This design was run with modified .lib files in place of the original ASAP7 PDK's. Gate delays, capacitances and power were changed (see the excerpt below), so these are not the results of the original ASAP7. The PDK's .lef, .gds and wire RC files are unchanged.

--- config.mk ---
export PLATFORM = asap7
export DESIGN_NAME = mix_out_unit
export DESIGN_NICKNAME = d
export VERILOG_FILES = /design/src/rtl/mix_pkg.sv /design/src/rtl/mix_word_serializer.sv /design/src/rtl/mix_out_unit.sv
export SDC_FILE = /design/constraint.sdc
export NUM_CORES = 1
export LEC_CHECK = 0
export ABC_CLOCK_PERIOD_IN_PS = 350
export BUFFER_PORTS_ARGS = -buffer_cell BUFx3_ASAP7_75t_R
export CAP_MARGIN = 20
export CORE_MARGIN = 1.5
export CORE_UTILIZATION = 55
export CORNER = TC
export DETAILED_ROUTE_END_ITERATION = 8
export PLACE_DENSITY = 0.91
export SETUP_SLACK_MARGIN = 5.0
export SLEW_MARGIN = 20
export SYNTH_ARGS = -nofsm -noshare
export SYNTH_HDL_FRONTEND = slang
export SYNTH_SLANG_ARGS = --single-unit
export TC_NLDM_LIB_FILES = /design/modified/asap7sc7p5t_AO_RVT_TT_nldm_211120.lib /design/modified/asap7sc7p5t_INVBUF_RVT_TT_nldm_220122.lib /design/modified/asap7sc7p5t_OA_RVT_TT_nldm_211120.lib /design/modified/asap7sc7p5t_SIMPLE_RVT_TT_nldm_211120.lib /design/modified/asap7sc7p5t_SEQ_RVT_TT_nldm_220123.lib
--- constraint.sdc ---
# times in ps, capacitances in fF
create_clock -name clk -period 350 [get_ports clk]
set_clock_uncertainty 15 [all_clocks]
set_input_delay 35 -clock clk [delete_from_list [all_inputs] [get_ports clk]]
set_output_delay 35 -clock clk [all_outputs]
set_load 2 [all_outputs]
--- src/rtl/mix_pkg.sv ---
// Shared MIX definitions for the OUT responder: word geometry, opcodes, unit number and the
// responder state type.
package mix_pkg;

   localparam int unsigned WORD_W         = 31;
   localparam int unsigned ADDR_W         = 12;
   localparam int unsigned BYTE_W         = 6;
   localparam int unsigned BYTES_PER_WORD = 5;
   localparam int unsigned DATA_W         = BYTE_W * BYTES_PER_WORD;

   localparam int unsigned SIGN_BIT  = 30;
   localparam int unsigned BYTE1_MSB = 29;
   localparam int unsigned BYTE1_LSB = 24;
   localparam int unsigned BYTE5_MSB = 5;
   localparam int unsigned BYTE5_LSB = 0;

   localparam logic [5:0] JBUS = 6'd34;
   localparam logic [5:0] IN   = 6'd36;
   localparam logic [5:0] OUT  = 6'd37;
   localparam logic [5:0] JRED = 6'd38;

   localparam int unsigned LP_UNIT = 18;

   typedef enum logic [1:0] {
      StIdle,
      StFetch,
      StWait,
      StShift
   } out_state_e;

   // Byte 1 of the magnitude occupies the top six bits of the 30-bit data field.
   function automatic logic [BYTE_W-1:0] msb_byte(input logic [DATA_W-1:0] data);
      return data[BYTE1_MSB -: BYTE_W];
   endfunction

endpackage

--- src/rtl/mix_word_serializer.sv ---
// Loads the 30-bit magnitude of a MIX word and emits its five 6-bit bytes, byte 1 first, on a
// valid/ready interface.
module mix_word_serializer
   import mix_pkg::*;
(
   input  logic              clk_i,
   input  logic              rst_ni,
   input  logic              load_i,
   input  logic [DATA_W-1:0] load_data_i,
   output logic              valid_o,
   output logic [BYTE_W-1:0] data_o,
   input  logic              ready_i,
   output logic              last_byte_o
);

   localparam logic [2:0] LastByte = 3'(BYTES_PER_WORD - 1);

   logic [DATA_W-1:0] shreg_q, shreg_d;
   logic [2:0]        byte_cnt_q, byte_cnt_d;
   logic              valid_q, valid_d;

   assign valid_o     = valid_q;
   assign data_o      = msb_byte(shreg_q);
   assign last_byte_o = (byte_cnt_q == LastByte);

   always_comb begin
      shreg_d    = shreg_q;
      byte_cnt_d = byte_cnt_q;
      valid_d    = valid_q;
      if (load_i) begin
         shreg_d    = load_data_i;
         byte_cnt_d = '0;
         valid_d    = 1'b1;
      end else if (valid_q && ready_i) begin
         // Shift the next byte up into the output slot; data_o only moves on a transfer.
         shreg_d    = shreg_q << BYTE_W;
         byte_cnt_d = byte_cnt_q + 3'd1;
         if (last_byte_o) begin
            valid_d = 1'b0;
         end
      end
   end

   always_ff @(posedge clk_i or negedge rst_ni) begin
      if (!rst_ni) begin
         shreg_q    <= '0;
         byte_cnt_q <= '0;
         valid_q    <= 1'b0;
      end else begin
         shreg_q    <= shreg_d;
         byte_cnt_q <= byte_cnt_d;
         valid_q    <= valid_d;
      end
   end

endmodule

--- src/rtl/mix_out_unit.sv ---
// MIX OUT responder (line printer): fetches BLOCK_WORDS words starting at M and streams them
// as 6-bit characters; busy feeds JBUS/JRED.
module mix_out_unit
   import mix_pkg::*;
#(
   parameter int unsigned BLOCK_WORDS = 24
) (
   input  logic              clk,
   input  logic              reset,
   input  logic              start,
   input  logic [ADDR_W-1:0] start_addr,
   output logic              busy,
   output logic              reject,
   output logic              done,
   output logic              mem_rd_en,
   output logic [ADDR_W-1:0] mem_rd_addr,
   input  logic [WORD_W-1:0] mem_rd_data,
   output logic              char_valid,
   output logic [BYTE_W-1:0] char_data,
   input  logic              char_ready
);

   localparam logic [ADDR_W-1:0] LastWord = ADDR_W'(BLOCK_WORDS - 1);

   out_state_e        state_q, state_d;
   logic [ADDR_W-1:0] addr_q, addr_d;
   logic [ADDR_W-1:0] word_cnt_q, word_cnt_d;
   logic              done_q, done_d;
   logic              reject_q, reject_d;

   logic              ser_load;
   logic              ser_last;
   logic              word_done;
   logic              unused_sign;

   assign unused_sign = mem_rd_data[SIGN_BIT];
   assign word_done   = char_valid && char_ready && ser_last;

   always_comb begin
      state_d    = state_q;
      addr_d     = addr_q;
      word_cnt_d = word_cnt_q;
      done_d     = 1'b0;
      reject_d   = 1'b0;
      ser_load   = 1'b0;
      unique case (state_q)
         StIdle: begin
            if (start) begin
               addr_d     = start_addr;
               word_cnt_d = '0;
               state_d    = StFetch;
            end
         end
         StFetch: state_d = StWait;
         StWait: begin
            ser_load = 1'b1;
            state_d  = StShift;
         end
         StShift: begin
            if (word_done) begin
               if (word_cnt_q == LastWord) begin
                  done_d  = 1'b1;
                  state_d = StIdle;
               end else begin
                  // Address wraps naturally at 4096.
                  addr_d     = addr_q + 1'b1;
                  word_cnt_d = word_cnt_q + 1'b1;
                  state_d    = StFetch;
               end
            end
         end
         default: state_d = StIdle;
      endcase
      if (start && (state_q != StIdle)) begin
         reject_d = 1'b1;
      end
   end

   always_ff @(posedge clk or negedge reset) begin
      if (!reset) begin
         state_q    <= StIdle;
         addr_q     <= '0;
         word_cnt_q <= '0;
         done_q     <= 1'b0;
         reject_q   <= 1'b0;
      end else begin
         state_q    <= state_d;
         addr_q     <= addr_d;
         word_cnt_q <= word_cnt_d;
         done_q     <= done_d;
         reject_q   <= reject_d;
      end
   end

   assign busy        = (state_q != StIdle);
   assign done        = done_q;
   assign reject      = reject_q;
   assign mem_rd_en   = (state_q == StFetch);
   assign mem_rd_addr = addr_q;

   mix_word_serializer u_serializer (
      .clk_i       (clk),
      .rst_ni      (reset),
      .load_i      (ser_load),
      .load_data_i (mem_rd_data[DATA_W-1:0]),
      .valid_o     (char_valid),
      .data_o      (char_data),
      .ready_i     (char_ready),
      .last_byte_o (ser_last)
   );

endmodule

--- asap7_excerpts/config.mk ---
# From asap7/config.mk (excerpt)
# The design's config.mk overrides what is set with ?=.
export DONT_USE_CELLS          = *x1p*_ASAP7* *xp*_ASAP7*
export DONT_USE_CELLS          += SDF* ICG*
export IO_PLACER_H             ?= M4
export IO_PLACER_V             ?= M5
export PLACE_DENSITY ?= 0.60
export MIN_ROUTING_LAYER       ?= M2
export MIN_CLK_ROUTING_LAYER   ?= M4
export MAX_ROUTING_LAYER       ?= M7
--- asap7_excerpts/tech.lef ---
# From asap7/lef/asap7_tech_1x_201209.lef (excerpt)
LAYER M1
  TYPE ROUTING ;
  DIRECTION VERTICAL ;
  PITCH 0.036 ;
  WIDTH 0.018 ;
END M1
LAYER M2
  TYPE ROUTING ;
  DIRECTION HORIZONTAL ;
  WIDTH 0.018 ;
  PITCH 0.045 0.036 ;
END M2
LAYER M3
  TYPE ROUTING ;
  DIRECTION VERTICAL ;
  PITCH 0.036 ;
  WIDTH 0.018 ;
END M3
LAYER M4
  TYPE ROUTING ;
  DIRECTION HORIZONTAL ;
  PITCH 0.048 ;
  WIDTH 0.024 ;
END M4
LAYER M5
  TYPE ROUTING ;
  DIRECTION VERTICAL ;
  PITCH 0.048 ;
  WIDTH 0.024 ;
END M5
LAYER M6
  TYPE ROUTING ;
  DIRECTION HORIZONTAL ;
  PITCH 0.064 ;
  WIDTH 0.032 ;
END M6
LAYER M7
  TYPE ROUTING ;
  DIRECTION VERTICAL ;
  PITCH 0.064 ;
  WIDTH 0.032 ;
  TYPE ROUTING ;
  DIRECTION VERTICAL ;
END M7
# From asap7/lef/asap7sc7p5t_28_R_1x_220121a.lef (excerpt)
SITE asap7sc7p5t
  CLASS CORE ;
  SIZE 0.054 BY 0.270 ;
END asap7sc7p5t
--- asap7_excerpts/setRC.tcl ---
# From asap7/setRC.tcl (excerpt)
# Resistance in kohm and capacitance in fF, per um of wire. Final timing uses extracted values instead.
set_layer_rc -layer M2 -resistance 4.62311E-02 -capacitance 1.84542E-01
set_layer_rc -layer M3 -resistance 3.63251E-02 -capacitance 1.53955E-01
set_layer_rc -layer M4 -resistance 2.03083E-02 -capacitance 1.89434E-01
set_layer_rc -layer M5 -resistance 1.93005E-02 -capacitance 1.71593E-01
set_layer_rc -layer M6 -resistance 1.18619E-02 -capacitance 1.76146E-01
set_layer_rc -layer M7 -resistance 1.25311E-02 -capacitance 1.47030E-01
set_wire_rc -signal -resistance 3.23151E-02 -capacitance 1.73323E-01
set_wire_rc -clock -resistance 5.13971E-02 -capacitance 1.44549E-01
--- asap7_excerpts/modified/cells.lib ---
/* modified .lib: these are not the original PDK's values */
/* An excerpt, not the whole library; the values are the modified ones that the flow read. It holds,
   for a selection of cell families, the type with the most instances after synthesis (run 1). It
   also covers part of the worst setup path after synthesis (run 1). Delay tables are given for some
   arcs of that path, cut to the rows and columns near its slews and loads. Where several tables fit
   an arc's edges, the slowest sets its delay; tables that set no delay on this path are left out.
   Further tables are examples, with their first few index points only. Units and nominal
   conditions, the same in each file, are given once. Everything else is left out. */
/* /design/modified/asap7sc7p5t_AO_RVT_TT_nldm_211120.lib (modified) */
library (asap7sc7p5t_AO_RVT_TT_nldm_211120) {
  delay_model : table_lookup;
  capacitive_load_unit (1,ff);
  leakage_power_unit : "1pW";
  time_unit : "1ps";
  voltage_unit : "1V";
  nom_voltage : 0.7;
  lu_table_template (delay_template_7x7_x1) {
    variable_1 : input_net_transition;
    variable_2 : total_output_net_capacitance;
  }
  power_lut_template (power_template_7x7_x1) {
    variable_1 : input_transition_time;
    variable_2 : total_output_net_capacitance;
  }
  cell (AO21x1_ASAP7_75t_R) {
    area : 0.08748;
    leakage_power () {
      value : 75.2265;
    }
    pin (Y) {
      direction : output;
      function : "(A1 * A2) + (B)";
      internal_power () {
        related_pin : "B";
        when : "(!A1 * !A2)";
        rise_power (power_template_7x7_x1) {
          index_1 ("5, 10, 20");
          index_2 ("0.72, 1.44, 2.88");
          values ( \
            "0.0919755, 0.0956647, 0.098685", \
            "0.0881899, 0.0916707, 0.094802", \
            "0.0844808, 0.0874143, 0.0913658" \
          );
        }
      }
    }
    pin (A1) {
      direction : input;
      capacitance : 0.517103;
    }
    pin (A2) {
      direction : input;
      capacitance : 0.530119;
    }
    pin (B) {
      direction : input;
      capacitance : 0.530785;
    }
  }
  cell (AO22x2_ASAP7_75t_R) {
    area : 0.1458;
    pin (Y) {
      direction : output;
      function : "(A1 * A2) + (B1 * B2)";
      timing () {
        related_pin : "A2";
        timing_sense : positive_unate;
        timing_type : combinational;
        when : "(A1 * !B1 * B2)";
        cell_rise (delay_template_7x7_x1) {
          index_1 ("5, 10");
          index_2 ("1.44, 2.88");
          values ( \
            "14.5063, 16.9921", \
            "15.4892, 17.9718" \
          );
        }
      }
    }
    pin (A1) {
      direction : input;
      capacitance : 0.47448;
    }
    pin (A2) {
      direction : input;
      capacitance : 0.519571;
    }
    pin (B1) {
      direction : input;
      capacitance : 0.507881;
    }
    pin (B2) {
      direction : input;
      capacitance : 0.543949;
    }
  }
}
/* /design/modified/asap7sc7p5t_INVBUF_RVT_TT_nldm_220122.lib (modified) */
library (asap7sc7p5t_INVBUF_RVT_TT_nldm_211120) {
  lu_table_template (delay_template_7x7_x1) {
    variable_1 : input_net_transition;
    variable_2 : total_output_net_capacitance;
  }
  cell (BUFx2_ASAP7_75t_R) {
    area : 0.0729;
    leakage_power () {
      value : 144.612;
    }
    pin (Y) {
      direction : output;
      function : "A";
    }
    pin (A) {
      direction : input;
      capacitance : 0.512908;
    }
  }
  cell (BUFx6f_ASAP7_75t_R) {
    area : 0.1458;
    pin (Y) {
      direction : output;
      function : "A";
      timing () {
        related_pin : "A";
        timing_sense : positive_unate;
        timing_type : combinational;
        cell_rise (delay_template_7x7_x1) {
          index_1 ("5, 10, 20, 40");
          index_2 ("2.88, 5.76");
          values ( \
            "14.542, 16.9393", \
            "16.2557, 18.648", \
            "19.5282, 21.9109", \
            "24.4632, 26.9188" \
          );
        }
      }
    }
    pin (A) {
      direction : input;
      capacitance : 1.15476;
    }
  }
  cell (INVx1_ASAP7_75t_R) {
    area : 0.04374;
    leakage_power () {
      value : 44.5082;
    }
    pin (Y) {
      direction : output;
      function : "!A";
      timing () {
        related_pin : "A";
        timing_sense : negative_unate;
        timing_type : combinational;
        cell_rise (delay_template_7x7_x1) {
          index_1 ("5, 10, 20");
          index_2 ("0.72, 1.44, 2.88");
          values ( \
            "5.87108, 8.36506, 13.2392", \
            "7.39446, 9.87351, 14.716", \
            "9.85422, 12.9783, 17.9899" \
          );
        }
      }
    }
    pin (A) {
      direction : input;
      capacitance : 0.626127;
    }
  }
}
/* /design/modified/asap7sc7p5t_OA_RVT_TT_nldm_211120.lib (modified) */
library (asap7sc7p5t_OA_RVT_TT_nldm_211120) {
  lu_table_template (delay_template_7x7_x1) {
    variable_1 : input_net_transition;
    variable_2 : total_output_net_capacitance;
  }
  power_lut_template (power_template_7x7_x1) {
    variable_1 : input_transition_time;
    variable_2 : total_output_net_capacitance;
  }
  cell (OA211x2_ASAP7_75t_R) {
    area : 0.11664;
    leakage_power () {
      value : 99.821;
    }
    pin (Y) {
      direction : output;
      function : "(A1 * B * C) + (A2 * B * C)";
      internal_power () {
        related_pin : "C";
        when : "(!A1 * A2 * B)";
        rise_power (power_template_7x7_x1) {
          index_1 ("5, 10, 20");
          index_2 ("1.44, 2.88, 5.76");
          values ( \
            "0.251782, 0.260053, 0.270619", \
            "0.249145, 0.257602, 0.268894", \
            "0.247267, 0.255075, 0.265689" \
          );
        }
      }
    }
    pin (A1) {
      direction : input;
      capacitance : 0.590591;
    }
    pin (A2) {
      direction : input;
      capacitance : 0.625459;
    }
    pin (B) {
      direction : input;
      capacitance : 0.476513;
    }
    pin (C) {
      direction : input;
      capacitance : 0.489389;
    }
  }
  cell (OA31x2_ASAP7_75t_R) {
    area : 0.2187;
    pin (Y) {
      direction : output;
      function : "(A1 * B1) + (A2 * B1) + (A3 * B1)";
      timing () {
        related_pin : "A1";
        timing_sense : positive_unate;
        timing_type : combinational;
        cell_rise (delay_template_7x7_x1) {
          index_1 ("20, 40");
          index_2 ("2.88, 5.76");
          values ( \
            "23.9068, 28.3664", \
            "28.2073, 32.6249" \
          );
        }
      }
    }
    pin (A1) {
      direction : input;
      capacitance : 1.06692;
    }
    pin (A2) {
      direction : input;
      capacitance : 1.07244;
    }
    pin (A3) {
      direction : input;
      capacitance : 1.287;
    }
    pin (B1) {
      direction : input;
      capacitance : 0.607178;
    }
  }
}
/* /design/modified/asap7sc7p5t_SIMPLE_RVT_TT_nldm_211120.lib (modified) */
library (asap7sc7p5t_SIMPLE_RVT_TT_nldm_211120) {
  lu_table_template (delay_template_7x7_x1) {
    variable_1 : input_net_transition;
    variable_2 : total_output_net_capacitance;
  }
  cell (AND2x2_ASAP7_75t_R) {
    area : 0.08748;
    leakage_power () {
      value : 79.3866;
    }
    pin (Y) {
      direction : output;
      function : "(A * B)";
    }
    pin (A) {
      direction : input;
      capacitance : 0.468826;
    }
    pin (B) {
      direction : input;
      capacitance : 0.510532;
    }
  }
  cell (AND4x1_ASAP7_75t_R) {
    area : 0.10206;
    pin (Y) {
      direction : output;
      function : "(A * B * C * D)";
      timing () {
        related_pin : "B";
        timing_sense : positive_unate;
        timing_type : combinational;
        cell_rise (delay_template_7x7_x1) {
          index_1 ("10, 20");
          index_2 ("0.72, 1.44");
          values ( \
            "21.5077, 24.5824", \
            "23.122, 26.1893" \
          );
        }
      }
    }
    pin (A) {
      direction : input;
      capacitance : 0.576781;
    }
    pin (B) {
      direction : input;
      capacitance : 0.535945;
    }
    pin (C) {
      direction : input;
      capacitance : 0.532825;
    }
    pin (D) {
      direction : input;
      capacitance : 0.550746;
    }
  }
  cell (AND5x2_ASAP7_75t_R) {
    area : 0.2916;
    pin (Y) {
      direction : output;
      function : "(A * B * C * D * E)";
      timing () {
        related_pin : "E";
        timing_sense : positive_unate;
        timing_type : combinational;
        cell_rise (delay_template_7x7_x1) {
          index_1 ("5, 10, 20");
          index_2 ("5.76, 11.52");
          values ( \
            "36.7415, 46.4275", \
            "37.6047, 47.3169", \
            "39.0045, 48.7175" \
          );
        }
      }
    }
    pin (A) {
      direction : input;
      capacitance : 0.967493;
    }
    pin (B) {
      direction : input;
      capacitance : 0.920502;
    }
    pin (C) {
      direction : input;
      capacitance : 0.948483;
    }
    pin (D) {
      direction : input;
      capacitance : 0.919189;
    }
    pin (E) {
      direction : input;
      capacitance : 0.906886;
    }
  }
  cell (NAND2x1_ASAP7_75t_R) {
    area : 0.08748;
    leakage_power () {
      value : 54.7413;
    }
    pin (Y) {
      direction : output;
      function : "(!A) + (!B)";
      timing () {
        related_pin : "A";
        timing_sense : negative_unate;
        timing_type : combinational;
        cell_rise (delay_template_7x7_x1) {
          index_1 ("5, 10, 20");
          index_2 ("0.72, 1.44");
          values ( \
            "6.74512, 8.67185", \
            "7.86013, 9.8501", \
            "10.238, 12.1904" \
          );
        }
      }
    }
    pin (A) {
      direction : input;
      capacitance : 1.16842;
    }
    pin (B) {
      direction : input;
      capacitance : 1.16859;
    }
  }
  cell (NOR2x1_ASAP7_75t_R) {
    area : 0.08748;
    leakage_power () {
      value : 50.8789;
    }
    pin (Y) {
      direction : output;
      function : "(!A * !B)";
      timing () {
        related_pin : "A";
        timing_sense : negative_unate;
        timing_type : combinational;
        cell_rise (delay_template_7x7_x1) {
          index_1 ("5, 10, 20");
          index_2 ("0.72, 1.44");
          values ( \
            "7.31197, 9.52236", \
            "8.49657, 10.7244", \
            "10.3774, 12.8564" \
          );
        }
      }
    }
    pin (A) {
      direction : input;
      capacitance : 1.30177;
    }
    pin (B) {
      direction : input;
      capacitance : 1.32233;
    }
  }
  cell (OR3x1_ASAP7_75t_R) {
    area : 0.08748;
    leakage_power () {
      value : 71.1263;
    }
    pin (Y) {
      direction : output;
      function : "(A) + (B) + (C)";
      timing () {
        related_pin : "A";
        timing_sense : positive_unate;
        timing_type : combinational;
        cell_rise (delay_template_7x7_x1) {
          index_1 ("5, 10");
          index_2 ("0.72, 1.44");
          values ( \
            "8.11587, 9.98265", \
            "9.13804, 11.0013" \
          );
        }
      }
    }
    pin (A) {
      direction : input;
      capacitance : 0.591509;
    }
    pin (B) {
      direction : input;
      capacitance : 0.553062;
    }
    pin (C) {
      direction : input;
      capacitance : 0.553348;
    }
  }
  cell (TIEHIx1_ASAP7_75t_R) {
    area : 0.04374;
    leakage_power () {
      value : 0.657625;
    }
    pin (H) {
      direction : output;
      function : "1";
    }
  }
  cell (XOR2x2_ASAP7_75t_R) {
    area : 0.16038;
    leakage_power () {
      value : 129.219;
    }
    pin (Y) {
      direction : output;
      function : "(A * !B) + (!A * B)";
      timing () {
        related_pin : "A";
        timing_sense : positive_unate;
        timing_type : combinational;
        when : "!B";
        cell_rise (delay_template_7x7_x1) {
          index_1 ("5, 10, 20");
          index_2 ("1.44, 2.88");
          values ( \
            "13.6624, 15.9795", \
            "14.3779, 16.6934", \
            "15.7045, 18.0092" \
          );
        }
      }
    }
    pin (A) {
      direction : input;
      capacitance : 0.985296;
    }
    pin (B) {
      direction : input;
      capacitance : 1.04007;
    }
  }
}
/* /design/modified/asap7sc7p5t_SEQ_RVT_TT_nldm_220123.lib (modified) */
library (asap7sc7p5t_SEQ_RVT_TT_nldm_220123) {
  lu_table_template (delay_template_7x7) {
    variable_1 : input_net_transition;
    variable_2 : total_output_net_capacitance;
  }
  power_lut_template (passive_power_template_7x1) {
    variable_1 : input_transition_time;
  }
  cell (DFFASRHQNx1_ASAP7_75t_R) {
    area : 0.37908;
    leakage_power () {
      value : 161.591;
    }
    pin (QN) {
      direction : output;
      function : "IQN";
      timing () {
        related_pin : "CLK";
        timing_sense : non_unate;
        timing_type : rising_edge;
        cell_rise (delay_template_7x7) {
          index_1 ("5, 10, 20");
          index_2 ("0.72, 1.44");
          values ( \
            "31.2845, 34.4483", \
            "32.3365, 35.4993", \
            "34.3833, 37.5567" \
          );
        }
      }
    }
    pin (CLK) {
      direction : input;
      capacitance : 0.513818;
      internal_power () {
        when : "(!D * !RESETN * !SETN * !QN)";
        rise_power (passive_power_template_7x1) {
          index_1 ("5, 10, 20");
          values ( \
            "0.312406, 0.309006, 0.303297" \
          );
        }
      }
    }
    pin (D) {
      direction : input;
      capacitance : 0.623464;
    }
    pin (RESETN) {
      direction : input;
      capacitance : 0.821167;
    }
    pin (SETN) {
      direction : input;
      capacitance : 1.19819;
    }
    ff (IQN,IQNN) {
      clear : "!SETN";
      clocked_on : "CLK";
      next_state : "!D";
      preset : "!RESETN";
    }
  }
}
The following results are with the modified .lib, not the original.
Yosys cells after proc, flatten, opt, wreduce, memory -nomap -nowiden --
Index checks and enable logic that the tools add are counted.
Storage, ports and cells: bits in registers 62, input port bits 47
Operators by class: add/sub/neg operators 3, equality and inequality tests 8, muxes and demuxes 24, reductions and logical operators 11
Operators with widths (count):
- $mux W12 | 6
- $mux W30 | 2
- $pmux W12 S2 | 2
- $add A12 B1 Y12 const B | 2
- $eq A12 B5 Y1 const B | 1
- $mux W1 | 9
- $pmux W2 S4 | 1
- $reduce_bool A2 Y1 | 4
- $mux W3 | 2
- $ne A2 B2 Y1 const B | 3
- $eq A2 B2 Y1 const B | 2
- $mux W2 | 2
- $reduce_and A2 Y1 | 2
- $reduce_and A4 Y1 | 1
- $add A3 B1 Y3 const B | 1
- $eq A3 B3 Y1 const B | 1
- $logic_and A1 B1 Y1 | 3
- $eq A2 B1 Y1 const B | 1
- $logic_not A2 Y1 | 1

Longest topological paths before layout --
Gate-level depths: netlist (run 1).
depth in word-level cells 4, depth in mapped cells 8, depth with buffers taken out 6

Hierarchy --
From an unflattened synthesis (run 1), not the netlist that was laid out.
Second synthesis, totals: cell total of the unflattened synthesis 367, area, all modules 54.792 sq um
By module, submodules not included:
- mix_word_serializer | times used 1, cells an instance 187, area each 28.781 sq um, seq. area each 12.889 sq um
- mix_out_unit | times used 1, cells an instance 180, area each 26.011 sq um, seq. area each 10.614 sq um

Worst setup path before layout (run 1) --
OpenSTA, ideal clock, no wires.
path type reg2reg, start register word_cnt_q[5], end register addr_q[6] (netlist: mem_rd_addr[6]), setup time 11.2 ps, arrival 189.1 ps, slack 134.7 ps, stages on the path, launching flop included 8, path buffers 2, clock period less this slack 215.3 ps, path through DFFASRHQNx1 BUFx6f AND4x1 AND5x2 OA31x2 BUFx12f AO21x1 AO22x2
Between the ends: cells in the longest elaborated chain, start to end 3
Ends and longest elaborated chain:
- start: declaration | line mix_out_unit.sv:27 | logic [ADDR_W-1:0] word_cnt_q, word_cnt_d;
- start signal: assignment | line mix_out_unit.sv:89 | word_cnt_q <= word_cnt_d;
- $eq A12 B5 Y1 | line mix_out_unit.sv:61 | if (word_cnt_q == LastWord) begin
- $ne A2 B2 Y1 (no line)
- $reduce_and A4 Y1 (no line)
- end signal: assignment | line mix_out_unit.sv:88 | addr_q <= addr_d;
- end: declaration | line mix_out_unit.sv:26 | logic [ADDR_W-1:0] addr_q, addr_d;
Every way passes these cells. A chain may end at the register's enable or synchronous reset.

Worst setup path after layout (run 1) --
start register state_q[0], end output port busy
Between the ends: cells in the longest elaborated chain, start to end 1
Ends and longest elaborated chain:
- start: declaration | line mix_out_unit.sv:25 | out_state_e state_q, state_d;
- start signal: assignment | line mix_out_unit.sv:81 | state_q <= StIdle;
- start signal: assignment | line mix_out_unit.sv:87 | state_q <= state_d;
- $reduce_bool A2 Y1 | line mix_out_unit.sv:95 | assign busy = (state_q != StIdle);
- end: declaration | line mix_out_unit.sv:12 | output logic busy,
Every way passes these cells.

Use of the excerpt's cells after synthesis (run 1) --
Instances and area:
- AO21x1 | count 65, area of all instances 5.686 sq um
- DFFASRHQNx1 | count 62, area of all instances 23.503 sq um
- INVx1 | count 59, area of all instances 2.581 sq um
- BUFx2 | count 29, area of all instances 2.114 sq um
- OA211x2 | count 26, area of all instances 3.033 sq um
- OR3x1 | count 11, area of all instances 0.962 sq um
- AND2x2 | count 9, area of all instances 0.787 sq um
- NOR2x1 | count 9, area of all instances 0.787 sq um
- NAND2x1 | count 7, area of all instances 0.612 sq um
- AO22x2 | count 4, area of all instances 0.583 sq um
- BUFx6f | count 3, area of all instances 0.437 sq um
- XOR2x2 | count 2, area of all instances 0.321 sq um
- AND4x1 | count 2, area of all instances 0.204 sq um
- AND5x2 | count 1, area of all instances 0.292 sq um
- OA31x2 | count 1, area of all instances 0.219 sq um
- TIEHIx1 | count 1, area of all instances 0.044 sq um
- types not in the excerpt (17) | count 80, area of all instances 9.171 sq um
- all cells | count 371, area of all instances 51.336 sq um

Slew, load and delay along the worst setup path after synthesis (run 1) --
OpenSTA, ideal clock, no wires.
Launch: path type reg2reg, launch clock arrival 0.0 ps
Arc by arc:
- DFFASRHQNx1 | arc CLK->QN, edge in and out rise->rise, slew at the input 0.0 ps, load 1.15 fF, arc delay 32.1 ps
- BUFx6f | arc A->Y, edge in and out rise->rise, slew at the input 14.3 ps, load 5.16 fF, arc delay 19.6 ps
- AND4x1 | arc B->Y, edge in and out rise->rise, slew at the input 11.9 ps, load 0.91 fF, arc delay 22.6 ps
- AND5x2 | arc E->Y, edge in and out rise->rise, slew at the input 12.2 ps, load 7.37 fF, arc delay 40.6 ps
- OA31x2 | arc A1->Y, edge in and out rise->rise, slew at the input 30.9 ps, load 5.00 fF, arc delay 29.5 ps
- BUFx12f | arc A->Y, edge in and out rise->rise, slew at the input 18.9 ps, load 6.26 fF, arc delay 19.9 ps
- AO21x1 | arc B->Y, edge in and out rise->rise, slew at the input 9.9 ps, load 1.03 fF, arc delay 10.9 ps
- AO22x2 | arc A2->Y, edge in and out rise->rise, slew at the input 9.1 ps, load 0.62 fF, arc delay 13.9 ps
End of the path: arrival 189.1 ps, required time 323.8 ps, slack 134.7 ps

The following results are with the modified .lib, not the original.
==> results.py, run 1 <==
metrics = {
    "status": {
        "status": "finished, violations left",
        "violations": "negative hold slack",
    },
    "yosys": {
        "ys_top_cells_by_area": "DFFASRHQNx1 (46%), AO21x1 (11%), OA211x2 (5.9%), INVx1 (5.0%), BUFx2 (4.1%)",
        "ys_top_cells_by_count": "AO21x1 (65), DFFASRHQNx1 (62), INVx1 (59), BUFx2 (29), OA211x2 (26)",
        "yosys_most_used_dff": "DFFASRHQNx1",
        "yosysMostFrequentCell": "AO21x1",
        "async_reset_ff_share_pct": 100,
        "synth_top_area_share_pct": 45.8,
        "synth_area_leader_cell": "DFFASRHQNx1",
        "syn_area_um2": 51.3,
        "seq_area_frac_synth_pct": 45.8,
        "yosysWarnings": 1,
        "ys_ff_latch": 62,
        "syn_inst": 371,
        "syn_avg_cell_area_um2": 0.138,
        "synth_cell_types": 33,
    },
    "final_layout": {
        "syn_to_final_growth_pct": 32.3,
        "final_util_pct": 74.8,
        "stdcell_count": 648,
        "multi_input_area_um2": 21.8,
        "fin_area_um2": 67.9,
        "fillCellCount": 329,
        "diodes": 0,
        "drive_gt1_share_pct": 43.6,
        "regArea_um2": 23.5,
        "nNetsFinal": 620,
    },
    "sta": {
        "fin_crit_ps": 275,
        "drv_slew": 0,
        "worstMarginPinSlew_ps": 247,
        "max_slew_margin_pct": 22.8,
        "period_share_pct": 78.6,
        "rsz0062_at_grt": "no",
        "holdWs_ps": -11.1,
        "final_hold_viol_count": 8,
        "setup_tns_ps": 0,
        "setup_viol": 0,
        "fmax_ghz": 3.63,
    },
    "cts": {
        "path_clk_slew_ps": 39,
        "cts_num_sinks": 62,
        "cts_root_buf": "BUFx2",
        "clk_latency_ps": 64,
        "cts_max_path_buffers": 2,
        "cts-htree-levels": 3,
        "cts_tree": "done",
        "numCtsBuffers": 9,
    },
    "route": {
        "ant_nets": 0,
        "vias": 4438,
        "routed_via_density": 6.85,
        "wl_per_cell_um": 1.87,
        "dr.pass1.iters": 4,
        "first_iter_violations": 153,
        "drc": 0,
        "wirelength_um": 1210,
    },
    "floorplan": {
        "rows": 35,
        "die_h_um": 12.7,
        "core_area_um2": 90.8,
        "ios": 70,
        "dieArea_um2": 160,
        "initial_core_util_pct": 56.5,
        "die_w_um": 12.7,
    },
    "global_routing": {
        "grt_max_degree": 63,
        "grt_pass1_wl_um": 1890,
        "grt_pass1_vias": 4015,
        "overflow": 0,
        "grt_use_total_pct": 8.73,
    },
    "critical_path": {
        "arrival_ps": 225,
        "start_kind": "flip-flop",
        "critPathKind": "flip-flop to primary output",
        "critical_path.top_delay_family": "flip-flops",
        "cp_cell_sequence": "AND2x2 -> INVx1 -> BUFx3",
        "crit_fanout": 17,
        "slowest_delay_ps": 70,
        "r2r_setup_slack_ps": 103,
        "path_buf_inv": 2,
        "end_kind": "primary output",
        "critical-path-slowest-cell": "DFFASRHQNx1",
        "crit_required_ps": 300,
    },
    "pwr": {
        "swShare_pct": 31.8,
        "ir_drop_mv": 6.96,
        "switchingPower_uw": 380,
        "leakagePower_uw": 0.0385,
        "pwr-share-clk_pct": 19.1,
        "combPwrFrac_pct": 44.7,
        "powerDensity_mw_per_mm2": 17600,
        "pwr-share-seq_pct": 36.2,
        "internal-power_uw": 814,
    },
    "place": {
        "postPlaceCellArea_um2": 58.6,
        "dp.cells": 532,
        "port_buffers": 68,
        "hpwl_um": 736,
        "gp_congestion": 0.501,
    },
    "job": {
        "drv_cap": 0,
    },
    "hold_path": {
        "hp-class": "input pin to asynchronous set/reset pin",
    },
}
state kept, by name, indices dropped and copies added, names as in the netlist:
name                     count
reject                       1
word_cnt_q                  12
u_serializer.valid_o         1
done                         1
u_serializer.byte_cnt_q      3
u_serializer.shreg_q        30
state_q                      2
mem_rd_addr                 12
power groups by stage:
stage / sequential (uW) / combinational, uW / clock (uW)
floorplan: 418 / 452 / 0
global placement: 436 / 487 / 0
detailed placement: 439 / 495 / 0
CTS: 430 / 522 / 228
global route: 436 / 553 / 235
finish: 432 / 534 / 228
cell type report:
cell class | count | area share [%]
Sequential cell | 62 | 34.6
Tie cell | 62 | 3.99
Timing Repair Buffer | 169 | 19.6
Inverter | 59 | 3.80
Multi-Input combinational cell | 210 | 32.0
Clock inverter | 4 | 0.558
Tap cell | 70 | 3.01
Clock buffer | 12 | 2.38
cell usage in the layout (no fill, tap or decap), types with 3 or more instances in the layout:
master	count
AND2x2	9
AND3x1	3
AO21x1	65
AO22x2	4
AO32x1	10
AOI21x1	6
AOI22x1	4
BUFx16f	3
BUFx2	109
BUFx3	69
DFFASRHQNx1	62
INVx1	59
NAND2x1	7
NOR2x1	9
OA211x2	26
OA21x2	17
OAI21x1	12
OR2x2	5
OR3x1	11
OR4x1	5
OR5x1	4
TIEHIx1	62
repair_timing:
action,4_1_cts,5_1_grt
hold buffers,84,16
resized for setup,0,0
hold endpoints to repair,45,16
setup buffers,0,0
final timing paths:
| kind | depth (start not counted) | start | end |
|---|---|---|---|
| max in group asynchronous | 1 | reset | u_serializer.shreg_q[16] |
| worst min-delay path | 1 | reset | mem_rd_addr[4] |
| worst min register to register | 1 | word_cnt_q[11] | word_cnt_q[11] |
| worst max-delay path | 3 | state_q[0] | busy |
| min in group clk | 4 | mem_rd_data[21] | u_serializer.shreg_q[21] |
| worst max register to register | 5 | state_q[0] | mem_rd_addr[10] |
per-stage QoR:
stage | total power (uW) | setup slack (ps)
2_1_floorplan | 870 | 135
3_3_place_gp | 924 | 106
3_5_place_dp | 934 | 105
4_1_cts | 1180 | 78.5
5_1_grt | 1220 | 67.2
6_report | 1190 | 74.8
per-layer routing:
metal  wire (um)  part of all wire [%]  vias up  GRT usage, %
M1             -                     -     1616             -
M2           368                    30     2364          18.4
M3           652                    54      401          18.6
M4           144                    12       57          2.57
M5            45                   3.7        0          2.91
M6             0                     0        0             0
M7             0                     0        -             0
cells by family (layout without fill, tap and decap cells):
kind of cell / after synthesis / in the layout / synth area share (%)
DFF: 62 / 62 / 45.8
other: 1 / 62 / 0.0852
and+or+nand+nor: 59 / 59 / 11.2
xor gates and xnor gates: 2 / 2 / 0.625
buffers and inverters: 98 / 244 / 11.8
AOI/OAI and AO/OA: 149 / 149 / 30.5
Power figures use the tool's default switching activity.
==> inputs of run 2 (changes only) <==
Settings changed: ABC_CLOCK_PERIOD_IN_PS 350 to 240, CORE_UTILIZATION 55 to 51, PLACE_DENSITY 0.91 to 0.89.
Clock period 350 ps to 240 ps, I/O delays scaled along.
The following results are with the modified .lib, not the original.
==> run 2 against run 1 <==
Net effect:
- the flow now finishes without violations
- first-iteration DRC count fell by 16%
- largest cell class unchanged
- combinational power rose by 77%
- sequential share of layout area fell by 1.9 points
==> results.py, run 2 (synthesized netlist as in run 1, its figures left out) <==
metrics = {
    "critical_path": {
        "reg2reg_depth": 6,
        "critPathKind": "flip-flop to flip-flop",
        "arrival_ps": 266,
        "slowest_delay_ps": 42,
        "crit_top_cell": "BUFx3",
        "crit_cells": 6,
        "cp_cell_sequence": "BUFx3 -> INVx1 -> BUFx3 -> AND2x2 -> AO21x1 -> BUFx2",
        "crit_fanout": 25,
        "crit_required_ps": 276,
        "path_buf_inv": 4,
        "start_kind": "flip-flop",
        "critical_path.top_delay_family": "buffers and inverters",
        "critical-path-slowest-cell": "DFFASRHQNx1",
        "end_kind": "flip-flop",
    },
    "global_routing": {
        "grt_max_degree": 28,
        "grt_pass1_vias": 4314,
        "overflow": 0,
        "busiest_layer": "M3",
        "use_m2_pct": 18.9,
        "grt_use_total_pct": 9.44,
        "use_m4_pct": 2.87,
        "m3_usage_pct": 21.3,
        "grt_pass1_wl_um": 2090,
    },
    "sta": {
        "fmax_ghz": 4.35,
        "setup_viol": 0,
        "drv_slew": 0,
        "period_share_pct": 95.9,
        "setup_tns_ps": 0,
        "max_slew_margin_pct": 66.9,
        "rsz0062_at_grt": "yes",
        "holdWs_ps": 7.81,
        "worstMarginPinSlew_ps": 106,
        "fin_crit_ps": 230,
        "worst_slack_ps": 9.90,
        "final_hold_viol_count": 0,
    },
    "final_layout": {
        "largest_reg_flops": 30,
        "final_cell_mix": "BUFx2 (138), BUFx3 (80), AO21x1 (65), DFFASRHQNx1 (62), TIEHIx1 (62)",
        "syn_to_final_growth_pct": 40.0,
        "drive_gt1_share_pct": 48.1,
        "nNetsFinal": 666,
        "stdcell_count": 696,
        "final_common_cell": "BUFx2",
        "diodes": 0,
        "top_register": "u_serializer.shreg_q",
        "fillCellCount": 358,
    },
    "route": {
        "ant_nets": 0,
        "routed_via_density": 6.73,
        "first_iter_violations": 129,
        "wl_per_cell_um": 1.90,
        "dr.pass1.iters": 4,
        "drc": 0,
        "wirelength_um": 1320,
        "vias": 4686,
    },
    "cts": {
        "clk_latency_ps": 63,
        "cts-htree-levels": 3,
        "cts_num_sinks": 62,
        "numCtsBuffers": 9,
        "cts_root_buf": "BUFx2",
        "path_clk_slew_ps": 40,
        "cts_tree": "done",
        "cts_max_path_buffers": 2,
    },
    "pwr": {
        "leakagePower_uw": 0.0448,
        "powerDensity_mw_per_mm2": 26300,
        "ir_drop_mv": 10.5,
    },
    "place": {
        "dp.cells": 548,
        "port_buffers": 68,
        "hpwl_um": 804,
        "gp_congestion": 0.505,
        "place_ws_ps": 27.0,
    },
    "floorplan": {
        "core_area_um2": 97.1,
        "die_h_um": 13.0,
        "initial_core_util_pct": 52.9,
        "ios": 70,
        "die_w_um": 13.0,
        "dieArea_um2": 170,
        "rows": 36,
    },
    "hold_path": {
        "whs_path_depth": 5,
        "hp-class": "input pin to flip-flop",
    },
    "job": {
        "drv_cap": 0,
    },
    "status": {
        "status": "complete, no violations",
    },
}
==> run 2: cell types whose count changed in the layout (fill, tap and decap cells not counted), moves of 2 or more <==
cell	before	now
BUFx3	69	80
BUFx4f	0	2
BUFx6f	0	4
INVx5	2	0
BUFx2	109	138
INVx3	0	3
==> run 2: report_power, final <==
group | switching, uW | internal [uW] | total, uW | leakage, uW
Clock | 129 | 193 | 322 | 0.00257
Combinational | 359 | 586 | 945 | 0.0362
Sequential | 93.7 | 531 | 625 | 0.00604
Total | 581 | 1310 | 1890 | 0.0448
==> run 2: per-stage QoR <==
stage	area, um^2	power, uW	utilization (%)
5_1_grt	71.9	1940	74.0
3_5_place_dp	60.1	1390	61.9
6_report	71.9	1890	74.0
2_1_floorplan	54.0	1270	-
3_3_place_gp	60.1	1370	61.9
4_1_cts	70.7	1860	72.8
==> run 2: layout make-up <==
type	count	area, um^2	area share (%)
clock buffer	12	1.62	2.25
clock inverter	4	0.306	0.426
inverter	59	2.60	3.61
multi-input combinational	210	21.8	30.4
sequential	62	23.5	32.7
tap	72	2.10	2.92
tie	62	2.71	3.77
timing repair buffer	215	17.2	24.0
==> run 2: path summary, 6_finish.rpt <==
check / to / slack, ps / startpoint
worst min-delay path: u_serializer.shreg_q[24] / 8 / mem_rd_data[24]
worst max register to register: u_serializer.shreg_q[23] / 10 / state_q[1]
min in group asynchronous: u_serializer.shreg_q[26] / 16 / reset
max in group asynchronous: word_cnt_q[6] / 143 / reset
worst max-delay path: u_serializer.shreg_q[23] / 10 / state_q[1]
worst min register to register: word_cnt_q[8] / 20 / word_cnt_q[8]
==> run 2: timing repair <==
| item | 4_1_cts | 5_1_grt |
|---|---|---|
| setup buffers | 3 | 0 |
| hold buffers | 115 | 14 |
| pin swaps | 0 | 0 |
| resized for setup | 0 | 4 |
| endpoints found under the hold margin | 70 | 21 |
| endpoints found under the setup margin | 2 | 4 |
==> run 2: worst min-delay path, cell delays in order <==
cell	delay [ps]
BUFx2	15
BUFx3	16
BUFx2	17
AO21x1	12
BUFx2	17
==> run 2: per-layer routing <==
layer  routed length (um)  vias to the layer above  part of all wire, %
M1                      -                     1708                    -
M2                    399                     2478                   30
M3                    707                      447                   53
M4                    166                       51                   13
M5                     49                        2                  3.7
M6                      0                        0                    0
M7                      0                        -                    0
==> inputs of run 3 (changes only) <==
Settings changed: CAP_MARGIN 20 to default, CORE_MARGIN 1.5 to 1, CORE_UTILIZATION 51 to 52, PLACE_DENSITY 0.89 to 0.9, SYNTH_HIERARCHICAL from default to 1, SYNTH_MINIMUM_KEEP_SIZE from default to 0.
The following results are with the modified .lib, not the original.
==> run 3 against run 2 <==
Net effect:
- design area is 2.5% higher
- clock power is 5% lower
- sequential share of layout area is 0.81 points lower
- register-to-register slack hardly changed
- critical path depth is 1 higher
- critical path type unchanged
==> results.py, run 3 <==
metrics = {
    "status": {
        "status": "complete, no violations",
    },
    "cts": {
        "cts_tree": "done",
        "cts_num_sinks": 62,
        "cts-htree-levels": 3,
        "clk_latency_ps": 64,
        "cts_root_buf": "BUFx2",
        "path_clk_slew_ps": 34,
        "cts_max_path_buffers": 2,
        "numCtsBuffers": 9,
    },
    "final_layout": {
        "diodes": 0,
        "top_register": "u_serializer/shreg_q",
        "largest_reg_flops": 30,
        "nNetsFinal": 658,
        "drive_gt1_share_pct": 47.7,
        "final_common_cell": "BUFx2",
        "syn_to_final_growth_pct": 34.5,
        "fillCellCount": 429,
        "final_cell_mix": "BUFx2 (143), BUFx3 (74), DFFASRHQNx1 (62), TIEHIx1 (62), INVx1 (53)",
    },
    "route": {
        "top_layer": "M5",
        "first_iter_violations": 159,
        "ant_nets": 0,
        "dr.pass1.iters": 4,
        "routed_via_density": 6.84,
        "wirelength_um": 1300,
        "wl_m3_um": 722,
        "wl_per_cell_um": 1.88,
        "m2Wirelength_um": 391,
        "wl_m4_um": 133,
        "drc": 0,
        "vias": 4717,
    },
    "sta": {
        "setup_viol": 0,
        "drv_slew": 0,
        "worst_slack_ps": 11.3,
        "max_slew_margin_pct": 71.7,
        "worstMarginPinSlew_ps": 90.6,
        "setup_tns_ps": 0,
        "fin_crit_ps": 229,
        "fmax_ghz": 4.37,
        "final_hold_viol_count": 0,
        "rsz0062_at_grt": "no",
        "period_share_pct": 95.3,
    },
    "yosys": {
        "yosys_most_used_dff": "DFFASRHQNx1",
        "seq_area_frac_synth_pct": 42.9,
        "syn_inst": 367,
        "syn_avg_cell_area_um2": 0.149,
        "synth_area_leader_cell": "DFFASRHQNx1",
        "async_reset_ff_share_pct": 100,
        "ys_top_cells_by_count": "DFFASRHQNx1 (62), INVx1 (53), AO21x1 (22), AND4x1 (19), OA211x2 (18)",
        "yosysMostFrequentCell": "DFFASRHQNx1",
        "yosysWarnings": 33,
        "ys_ff_latch": 62,
        "syn_area_um2": 54.8,
        "synth_top_area_share_pct": 42.9,
        "ys_top_cells_by_area": "DFFASRHQNx1 (43%), AOI221x1 (5.2%), INVx1 (4.2%), AOI211x1 (3.8%), OA211x2 (3.8%)",
        "synth_cell_types": 41,
    },
    "global_routing": {
        "overflow": 0,
        "grt_pass1_vias": 4457,
        "grt_use_total_pct": 10.3,
        "grt_pass1_wl_um": 2050,
        "grt_max_degree": 46,
    },
    "pwr": {
        "ir_drop_mv": 10.5,
        "powerDensity_mw_per_mm2": 21500,
        "leakagePower_uw": 0.0412,
    },
    "critical_path": {
        "crit_fanout": 24,
        "arrival_ps": 273,
        "start_kind": "flip-flop",
        "end_kind": "flip-flop",
        "critPathKind": "flip-flop to flip-flop",
        "crit_required_ps": 285,
    },
    "hold_path": {
        "hp-class": "input pin to flip-flop",
    },
    "floorplan": {
        "die_w_um": 12.3,
        "core_area_um2": 102,
        "ios": 70,
        "initial_core_util_pct": 53.7,
        "die_h_um": 12.3,
        "rows": 37,
        "dieArea_um2": 150,
    },
    "place": {
        "gp_congestion": 0.539,
        "port_buffers": 68,
        "place_ws_ps": 22.3,
        "hpwl_um": 747,
    },
    "job": {
        "drv_cap": 0,
    },
}
run 3: cell types whose count changed after synthesis, moves of 8 or more:
| cell | previous run | this run |
|---|---|---|
| AND4x1 | 2 | 19 |
| BUFx3 | 2 | 11 |
| AO22x1 | 2 | 10 |
| BUFx2 | 29 | 12 |
| AO21x1 | 65 | 22 |
| AOI221x1 | 0 | 14 |
| AOI211x1 | 0 | 12 |
| OA211x2 | 26 | 18 |
run 3: what timing repair did:
action,4_1_cts,5_1_grt
setup endpoints to repair,0,1
setup buffers,0,0
resized for setup,0,1
hold buffers,113,20
hold endpoints to repair,92,11
run 3: power by group:
group          internal (uW)  total (uW)  switching (uW)  leakage (uW)
combinational            377         667             290        0.0329
sequential               513         608            95.4       0.00607
clock                    184         307             123       0.00231
run 3: final cells by class:
type	instances	area (um^2)	share of cell area, %
Multi-Input combinational cell	210	24.3	33.0
Sequential cell	62	23.5	31.9
Timing Repair Buffer	210	16.6	22.5
Tie cell	62	2.71	3.68
Inverter	56	2.60	3.52
Tap cell	74	2.16	2.93
Clock buffer	15	1.72	2.33
Clock inverter	1	0.0729	0.0989
run 3: critical path, stage by stage, from the launching register on:
cell         delay (ps)
DFFASRHQNx1          45
INVx1                14
AND3x1               18
AND3x1               30
AOI21x1              13
AO21x2               35
OR3x1                24
OA211x2              25
run 3: path summary, 6_finish.rpt:
kind | from | end | slack (ps) | cells past startpoint
worst max-delay path | u_serializer/byte_cnt_q[2] | mem_rd_addr[0] | 11 | 7
worst min-delay path | start_addr[11] | mem_rd_addr[11] | 6 | 6
worst max register to register | u_serializer/byte_cnt_q[2] | mem_rd_addr[0] | 11 | 7
worst min register to register | mem_rd_addr[11] | mem_rd_addr[11] | 20 | 1
max in group asynchronous | reset | mem_rd_addr[10] | 163 | 5
min in group asynchronous | reset | u_serializer/valid_o | 16 | 5
run 3: per-stage QoR:
stage | cell area (um^2) | util [%] | total power (uW) | hold WS [ps] | cells
5_1_grt | 73.7 | 72.3 | 1620 | 1.46 | 690
3_3_place_gp | 62.2 | 61.0 | 1200 | 19.8 | 541
2_1_floorplan | 57.4 | - | 1120 | -3.91 | 427
4_1_cts | 72.2 | 70.8 | 1560 | -29.7 | 670
3_5_place_dp | 62.2 | 61.0 | 1210 | 20.4 | 541
6_report | 73.7 | 72.3 | 1580 | 6.04 | 690
run 3: cell families (layout without fill, tap and decap cells):
| group | count (synthesis) | after routing | share of synthesized area, % |
|---|---|---|---|
| compound gates | 122 | 122 | 28.5 |
| other cells | 2 | 62 | 0.160 |
| simple gates | 88 | 88 | 15.9 |
| flops | 62 | 62 | 42.9 |
| buf+inv | 93 | 282 | 12.5 |
run 3: metal layers:
layer / global-route usage, % / vias up
M1: - / 1730
M2: 20.7 / 2560
M3: 22.7 / 372
M4: 3.22 / 55
M5: 3.60 / 0
M6: 0 / 0
M7: 0 / -
